--- src/rtl/router_pkg.sv ---
// Shared router types and the neighbour/ejection direction function.
// Coordinates are zero-extended to COORD_W before comparison.
package router_pkg;

  localparam int COORD_W = 8;

  typedef enum logic [3:0] {
    DIR_NE    = 4'd0,
    DIR_NW    = 4'd1,
    DIR_SE    = 4'd2,
    DIR_SW    = 4'd3,
    DIR_N     = 4'd4,
    DIR_S     = 4'd5,
    DIR_E     = 4'd6,
    DIR_W     = 4'd7,
    DIR_LOCAL = 4'd8
  } dir_t;

  typedef enum logic [1:0] {
    FLIT_BODY   = 2'b00,
    FLIT_HEAD   = 2'b01,
    FLIT_TAIL   = 2'b10,
    FLIT_SINGLE = 2'b11
  } flit_type_t;

  typedef enum logic [0:0] {
    ROUTE_DIAG = 1'b0,
    ROUTE_XY   = 1'b1
  } route_mode_t;

  function automatic dir_t route_calc(
    input logic [COORD_W-1:0] dst_x,
    input logic [COORD_W-1:0] dst_y,
    input logic [COORD_W-1:0] self_x,
    input logic [COORD_W-1:0] self_y,
    input route_mode_t        mode
  );
    logic gx;
    logic gy;
    logic wx;
    logic sy;
    dir_t dir;
    gx  = (dst_x != self_x);
    gy  = (dst_y != self_y);
    wx  = (dst_x < self_x);
    sy  = (dst_y < self_y);
    dir = DIR_LOCAL;
    case (mode)
      ROUTE_DIAG: begin
        if (gx && gy) begin
          // Diagonal code equals {sy, wx} by construction of dir_t.
          case ({sy, wx})
            2'b00:   dir = DIR_NE;
            2'b01:   dir = DIR_NW;
            2'b10:   dir = DIR_SE;
            2'b11:   dir = DIR_SW;
            default: dir = DIR_LOCAL;
          endcase
        end else if (gy) begin
          dir = sy ? DIR_S : DIR_N;
        end else if (gx) begin
          dir = wx ? DIR_W : DIR_E;
        end else begin
          dir = DIR_LOCAL;
        end
      end
      ROUTE_XY: begin
        if (gx) begin
          dir = wx ? DIR_W : DIR_E;
        end else if (gy) begin
          dir = sy ? DIR_S : DIR_N;
        end else begin
          dir = DIR_LOCAL;
        end
      end
      default: dir = DIR_LOCAL;
    endcase
    return dir;
  endfunction

endpackage

--- src/rtl/route_calc_comb.sv ---
// Combinational output-direction lookup for one router port, fixed to the
// router's own coordinates and routing mode.
module route_calc_comb
  import router_pkg::*;
#(
  parameter int          XW     = 2,
  parameter int          YW     = 2,
  parameter int          SELF_X = 2,
  parameter int          SELF_Y = 2,
  parameter route_mode_t MODE   = ROUTE_DIAG
) (
  input  logic [XW-1:0] i_dst_x,
  input  logic [YW-1:0] i_dst_y,
  output dir_t          o_dir
);

  localparam logic [XW-1:0] LP_SELF_X = XW'(SELF_X);
  localparam logic [YW-1:0] LP_SELF_Y = YW'(SELF_Y);

  assign o_dir = route_calc(COORD_W'(i_dst_x), COORD_W'(i_dst_y),
                            COORD_W'(LP_SELF_X), COORD_W'(LP_SELF_Y), MODE);

endmodule

--- src/rtl/route_unit.sv ---
// Wormhole route stage: decodes head flits, locks the direction for the
// packet and forwards flits through a single output register slice.
module route_unit
  import router_pkg::*;
#(
  parameter int          XW     = 2,
  parameter int          YW     = 2,
  parameter int          SELF_X = 2,
  parameter int          SELF_Y = 2,
  parameter int          MAX_X  = 3,
  parameter int          MAX_Y  = 3,
  parameter int          FLIT_W = 16,
  parameter route_mode_t MODE   = ROUTE_DIAG
) (
  input  logic              clk_i,
  input  logic              rst_ni,
  input  logic              in_valid_i,
  output logic              in_ready_o,
  input  logic [FLIT_W-1:0] in_flit_i,
  output logic              out_valid_o,
  input  logic              out_ready_i,
  output logic [FLIT_W-1:0] out_flit_o,
  output dir_t              out_dir_o,
  output logic              err_o
);

  localparam logic [1:0] ST_IDLE = 2'd0;
  localparam logic [1:0] ST_PKT  = 2'd1;
  localparam logic [1:0] ST_DROP = 2'd2;

  logic [1:0]        r_state;
  logic [1:0]        w_state_nxt;
  dir_t              r_route;
  dir_t              r_out_dir;
  logic              r_out_valid;
  logic [FLIT_W-1:0] r_out_flit;
  logic              r_err;

  flit_type_t        w_type;
  logic [XW-1:0]     w_dst_x;
  logic [YW-1:0]     w_dst_y;
  logic              w_in_range;
  dir_t              w_calc_dir;
  dir_t              w_fwd_dir;
  logic              w_fwd;
  logic              w_err;
  logic              w_latch;
  logic              w_accept;

  assign w_type     = flit_type_t'(in_flit_i[FLIT_W-1:FLIT_W-2]);
  assign w_dst_x    = in_flit_i[XW-1:0];
  assign w_dst_y    = in_flit_i[XW+YW-1:XW];
  assign w_in_range = (int'(w_dst_x) <= MAX_X) && (int'(w_dst_y) <= MAX_Y);

  route_calc_comb #(
    .XW     (XW),
    .YW     (YW),
    .SELF_X (SELF_X),
    .SELF_Y (SELF_Y),
    .MODE   (MODE)
  ) u_calc (
    .i_dst_x (w_dst_x),
    .i_dst_y (w_dst_y),
    .o_dir   (w_calc_dir)
  );

  // Classify the presented flit: forward, error, route latch, next state.
  always_comb begin
    w_fwd       = 1'b0;
    w_err       = 1'b0;
    w_latch     = 1'b0;
    w_fwd_dir   = w_calc_dir;
    w_state_nxt = r_state;
    case (r_state)
      ST_IDLE: begin
        case (w_type)
          FLIT_HEAD: begin
            if (w_in_range) begin
              w_fwd       = 1'b1;
              w_latch     = 1'b1;
              w_state_nxt = ST_PKT;
            end else begin
              w_err       = 1'b1;
              w_state_nxt = ST_DROP;
            end
          end
          FLIT_SINGLE: begin
            if (w_in_range) begin
              w_fwd = 1'b1;
            end else begin
              w_err = 1'b1;
            end
          end
          default: w_err = 1'b1;
        endcase
      end
      ST_PKT: begin
        w_fwd_dir = r_route;
        case (w_type)
          FLIT_BODY: w_fwd = 1'b1;
          FLIT_TAIL: begin
            w_fwd       = 1'b1;
            w_state_nxt = ST_IDLE;
          end
          default: w_err = 1'b1;
        endcase
      end
      ST_DROP: begin
        if (w_type == FLIT_TAIL) begin
          w_state_nxt = ST_IDLE;
        end else begin
          w_state_nxt = ST_DROP;
        end
      end
      default: w_state_nxt = ST_IDLE;
    endcase
  end

  // Dropped flits never occupy the slice, so they are taken regardless of it.
  assign in_ready_o = !r_out_valid || out_ready_i || !w_fwd;
  assign w_accept   = in_valid_i && in_ready_o;

  // Packet state advances only on accepted flits.
  always_ff @(posedge clk_i or negedge rst_ni) begin
    if (!rst_ni) begin
      r_state <= ST_IDLE;
    end else if (w_accept) begin
      r_state <= w_state_nxt;
    end
  end

  // Direction locked by the head flit for the rest of the packet.
  always_ff @(posedge clk_i or negedge rst_ni) begin
    if (!rst_ni) begin
      r_route <= DIR_LOCAL;
    end else if (w_accept && w_latch) begin
      r_route <= w_calc_dir;
    end
  end

  // Output slice: load and drain may happen on the same edge.
  always_ff @(posedge clk_i or negedge rst_ni) begin
    if (!rst_ni) begin
      r_out_valid <= 1'b0;
      r_out_flit  <= '0;
      r_out_dir   <= DIR_LOCAL;
    end else if (w_accept && w_fwd) begin
      r_out_valid <= 1'b1;
      r_out_flit  <= in_flit_i;
      r_out_dir   <= w_fwd_dir;
    end else if (out_ready_i) begin
      r_out_valid <= 1'b0;
    end
  end

  // Error pulse for the cycle following the offending flit.
  always_ff @(posedge clk_i or negedge rst_ni) begin
    if (!rst_ni) begin
      r_err <= 1'b0;
    end else begin
      r_err <= w_accept && w_err;
    end
  end

  assign out_valid_o = r_out_valid;
  assign out_flit_o  = r_out_flit;
  assign out_dir_o   = r_out_dir;
  assign err_o       = r_err;

endmodule

--- config.mk ---
export PLATFORM = ihp-sg13g2
export DESIGN_NAME = route_unit
export DESIGN_NICKNAME = d
export VERILOG_FILES = /design/src/rtl/router_pkg.sv /design/src/rtl/route_calc_comb.sv /design/src/rtl/route_unit.sv
export SDC_FILE = /design/constraint.sdc
export NUM_CORES = 1
export LEC_CHECK = 0
export CELL_PAD_IN_SITES_DETAIL_PLACEMENT = 1
export CELL_PAD_IN_SITES_GLOBAL_PLACEMENT = 2
export CORE_MARGIN = 20
export CORE_UTILIZATION = 37
export CTS_CLUSTER_DIAMETER = 30
export CTS_CLUSTER_SIZE = 6
export DETAILED_ROUTE_END_ITERATION = 8
export DONT_BUFFER_PORTS = 1
export PLACE_DENSITY_LB_ADDON = 0.1
export SYNTH_ARGS = -nofsm -noshare
export SYNTH_HDL_FRONTEND = slang
export SYNTH_SLANG_ARGS = --single-unit
--- constraint.sdc ---
create_clock -name clk_i -period 0.9 [get_ports clk_i]
set_clock_uncertainty 0.15 [all_clocks]
set_input_delay 0.09 -clock clk_i [delete_from_list [all_inputs] [get_ports clk_i]]
set_output_delay 0.09 -clock clk_i [all_outputs]
set_load 0.1 [all_outputs]
Word-level counts from Yosys, hierarchy flattened
Cells that the tools add are included. Widths: inputs -> output; s select.

Memories: 0. Logic and storage cells: 57. Latch bits: 0. Memory bits (writable): 0. Input port bits: 20. ROM bits: 0. Output and inout port bits: 23. Register bits after elaboration: 28.

Reduce and logical (&&, ||, !) cells: 16. $mul: 0. Equality and inequality tests: 12. Shifts and indexed selects: 0. Divide/modulo/power cells: 0. Bitwise logic cells: 0. Add/sub/neg operators: 0. $lt $le $gt $ge: 2. Muxes and demuxes: 21.

Operators with widths (number): $mux 4 (4); $pmux 4 s4 (1); $eq 2x2->1 const B (5); $mux 1 (10); $eq 2x1->1 const B (3); $logic_not 2->1 (3); $mux 2 (3); $ne 2x2->1 const B (3); $pmux 2 s3 (1); $logic_and 1x1->1 (5); $lt 2x2->1 const B (2); $pmux 1 s2 (2); $reduce_or 2->1 (2); $reduce_and 3->1 (1); $logic_not 1->1 (2); $logic_or 1x1->1 (2); $ne 2x1->1 const B (1); $reduce_bool 2->1 (1).

Logic depth before layout (Yosys ltp)
Word-level depth: 9. Depth in mapped cells: 5. Mapped depth without buffers: 4.

Modules after synthesis
From an unflattened synthesis, not the netlist that was laid out.

Cell total of the unflattened synthesis: 92. Area, all modules: 2249.8 um^2.

Modules (own cells, without submodules): route_unit (seq. area each 1371.7 um^2, cells an instance 85, area each 2179.1 um^2, times used 1); route_calc_comb (seq. area each 0.0 um^2, cells an instance 7, area each 70.7 um^2, times used 1).

Worst setup path before layout
No wires, ideal clock.

Path kind: reg-to-reg. Start: reg r_out_valid, in the netlist out_valid_o. End: reg r_route[2]. Clock period less this slack: 2.040 ns. Library setup time: 0.122 ns. Buffers on the path: 0. Setup slack: -1.140 ns. Stages on the path, launching flop included: 5. Data required time: 0.628 ns. Data arrival time: 1.768 ns. Cells stage by stage: dfrbpq_1 > nor2b_2 > nand3b_1 > nand2_2 > mux2_1.

Word-level cells in the longest chain between the ends: 5.

Ends and longest elaborated chain: start, declared (line route_unit.sv:35) `logic r_out_valid;`; start signal, assigned (line route_unit.sv:144) `r_out_valid <= 1'b0;`; start signal, assigned (line route_unit.sv:148) `r_out_valid <= 1'b1;`; start signal, assigned (line route_unit.sv:152) `r_out_valid <= 1'b0;`; $logic_not 1->1 (line route_unit.sv:120) `assign in_ready_o = !r_out_valid || out_ready_i || !w_fwd;`; $logic_or 1x1->1 (2 in series) (line route_unit.sv:120); named net in_ready_o (line route_unit.sv:18) `output logic in_ready_o,`; $logic_and 1x1->1 (line route_unit.sv:121) `assign w_accept = in_valid_i && in_ready_o;`; $logic_and 1x1->1 (line route_unit.sv:136) `end else if (w_accept && w_latch) begin`; end signal, assigned (line route_unit.sv:137) `r_route <= w_calc_dir;`; end, declared (line route_unit.sv:33) `dir_t r_route;`.

The timed path passes the listed nets, and every way through them passes these cells. A chain may end at the register's enable or synchronous reset.

Worst setup path in the final report
Start: reg r_state[0]. End: out in_ready_o.

Word-level cells in the longest chain between the ends: 4. Elaborated cells between the ends (all ways): 5. Classes of those cells: eq/ne: 1; mux: 1; reduce/logical: 3.

Ends and longest elaborated chain: start, declared (line route_unit.sv:31) `logic [1:0] r_state;`; start signal, assigned (line route_unit.sv:128) `r_state <= w_state_nxt;`; $eq 2x1->1 / $logic_not 2->1 (equally long branches) (line route_unit.sv:74) `case (r_state)`; $pmux 1 s2 * (line route_unit.sv:74); $logic_not 1->1 * (line route_unit.sv:120); $logic_or 1x1->1 * (line route_unit.sv:120); end, declared (line route_unit.sv:18).

Every way passes the cells marked *; elsewhere a longest branch is shown, timed or not.

==> run metrics <==
CTS Buf Count=5; initial antenna violation count=0; Vias=just under 900; Filler cells=approximately 340; slowest CP cell=dfrbpq_2; area of the multi-input gates=826 sq um; Routed WL per cell=slightly below 30 um; Die X=118 um; tap cells=0; Syn Area/Cell=approximately 25 sq um; P_leak=165 nW; max-fanout violation count=0; Max-Cap Viols=0; Worst Path Max Fanout=3; worst hold margin=-0.162 ns; Seq. cell area=1380 sq um; Reg2Reg Setup Slack=-0.23 ns; drt pass-1 iters=4; final core utilization=0.559; net count after synthesis=roughly 110; CP delay by family, top=buffers and inverters; Area contributors post-synth=dfrbpq_1 (61%), mux2_1 (22%), buf_8 (3.2%); Levels on crit path=4; total power=4.71 mW; CTS Sinks=28; iteration-0 DRC count of the detailed router=21; nets@finish=~180; CP Data Required Time=0.66 ns; post-route cell area=just over 3000 sq um; Worst Tran Pin Value=0.220 ns; vias per inst=5.49; leading area contributor after synthesis=dfrbpq_1; Final Worst Setup Slack=-0.250 ns; status=finished, violations left; Root Buffer=buf_4; R2R Path Start=r_state[0]; vias in the first global route=roughly 1000; largest net degree at the start of global routing=29; max-slew violations=0; hpwl dp=around 3300 um; placed insts=123; initial core utilization=0.404; GRT Total Usage=0.0474; crit share post-route=1.28; fmax=just under 900 MHz; hold_buf cts=18; die height=118 um; routed wire length=4630 um; row count=19; CTS tree=built; clock buffer depth=2; Routed Antenna Nets=0; ratio of cells with drive above 1 in the final layout=0.316; CP bufs+invs=2; port bufs=0; global-route wire length before repair=around 7100 um; worst path cell trace=xor2_1 > nand3b_1 > buf_2 > buf_8; peak supply drop=0.00731 V; Synth Register Bits=28; post-synthesis sequential area ratio=0.611; Layout area overhead=38.3%; total power divided by cell area=1520 nW/um^2; Syn Inst Count=91; Skew-Pair Late Insertion Delay=0.20 ns; Post-DP Area=2540 sq um; Place WS=-0.196 ns; Yosys top cell area share=0.611; Placer Congestion=0.543; Worst R2R End=out_flit_o[4]; Final Critical Period=1.15 ns; startpoint types=register; Yosys cell types=20; Hold Crit Class=primary input to async pin; Residual DRC=0; endpoint class of the critical path=primary output; H-tree depth=2; grt total ovfl=0; Antenna Cells=0; violated checks=negative hold slack, negative setup slack; Final Hold Viols=28; Netlist Area Pre-Place=2240 sq um; Reg2Reg Depth=5; Worst EP arrival=0.91 ns; Max-Slew Margin vs Limit=0.912; clock slew seen by the registers of the worst setup and hold paths=approximately 0.050 ns; critical setup path kind=register to primary output; YS warnings=1; unrepaired setup endpoints after global routing=true; non-filler cells, final=158; setup violation total in the final timing report=27; die area=13900 sq um; Core Region=5550 sq um; I/O pin cnt=43; CP max stage delay=0.20 ns
==> cell usage after synthesis, drive strengths merged <==
library cell	number
nand2b	4
xor2	2
and2	2
nor4	1
nand3b	1
nor2b	4
or2	1
dfrbpq	28
nand2	2
buf	3
a21oi	4
o21ai	5
nor2	2
nor3	2
inv	3
mux2	27
==> logic make-up (layout without fill, tap and decap cells) <==
| group | after synthesis | in the layout | synth area share |
|---|---|---|---|
| flip-flops | 28 | 28 | 0.611 |
| XOR/XNOR | 2 | 2 | 0.0129 |
| multiplexers | 27 | 27 | 0.218 |
| buffers and inverters | 6 | 73 | 0.0388 |
| AND/OR/NAND/NOR | 19 | 19 | 0.0825 |
| AO/OA/AOI/OAI | 9 | 9 | 0.0364 |
==> placed cells by master, fill, tap and decap left out, drive strengths merged <==
master and n:
dlygate4sd2 2, dlygate4sd3 16, buf 52, a21oi 4
nand2b 4, nor2 2, and2 2, o21ai 5
or2 1, nor4 1, inv 3, nand2 2
nor3 2, dfrbpq 28, nand3b 1, mux2 27
nor2b 4, xor2 2
==> per-layer routing <==
metal / GRT usage / vias up / wire, um
Metal1: - / 471 / -
Metal2: 0.120 / 395 / 2520
Metal3: 0.0755 / 2 / 2080
Metal4: 0 / 0 / 33
Metal5: 0 / - / 0
==> worst max-delay path by stage <==
| stage | from | end | slack, ns |
|---|---|---|---|
| 6_report | r_state[0] | in_ready_o | -0.25 |
| 5_1_grt | r_state[0] | in_ready_o | -0.32 |
| 3_3_place_gp | out_valid_o | out_dir_o[3] | -0.19 |
| 2_1_floorplan | out_valid_o | r_route[2] | -0.97 |
| 4_1_cts | out_valid_o | in_ready_o | -0.23 |
| 3_5_place_dp | r_state[1] | out_flit_o[0] | -0.20 |
==> stage by stage <==
step                      hold WS (ns)  TNS (ns)
after global placement          0.0494     -3.87
after detailed placement        0.0532     -4.13
after floorplan                 0.0333     -9.84
after CTS                       -0.153     -5.06
final                           -0.162     -5.57
after global routing            -0.166     -7.35
==> power by group <==
part | total [mW] | internal [mW] | switching, mW
combinational | 1.91 | 0.567 | 1.34
clock | 0.500 | 0.243 | 0.257
sequential | 2.30 | 2.18 | 0.119
total | 4.71 | 2.99 | 1.72
==> what timing repair did <==
item                                    CTS  global route
hold endpoints to repair                 51            28
endpoints found under the setup margin   26            29
cloned                                    0             0
setup buffers                             8             3
pin swaps                                 4             7
resized for setup                         9            11
==> final cells by class <==
type / count / share of cell area
clock buffer: 8 / 0.0304
inverter: 3 / 0.00526
sequential: 28 / 0.443
timing repair buffer: 62 / 0.255
multi-input combinational: 57 / 0.266
==> sequential cells by signal, indices dropped and copies added (netlist names) <==
| signal | count |
|---|---|
| out_valid_o | 1 |
| out_dir_o | 4 |
| r_state | 2 |
| r_route | 4 |
| out_flit_o | 16 |
| err_o | 1 |
No activity file was read; power rests on OpenSTA's default activity.
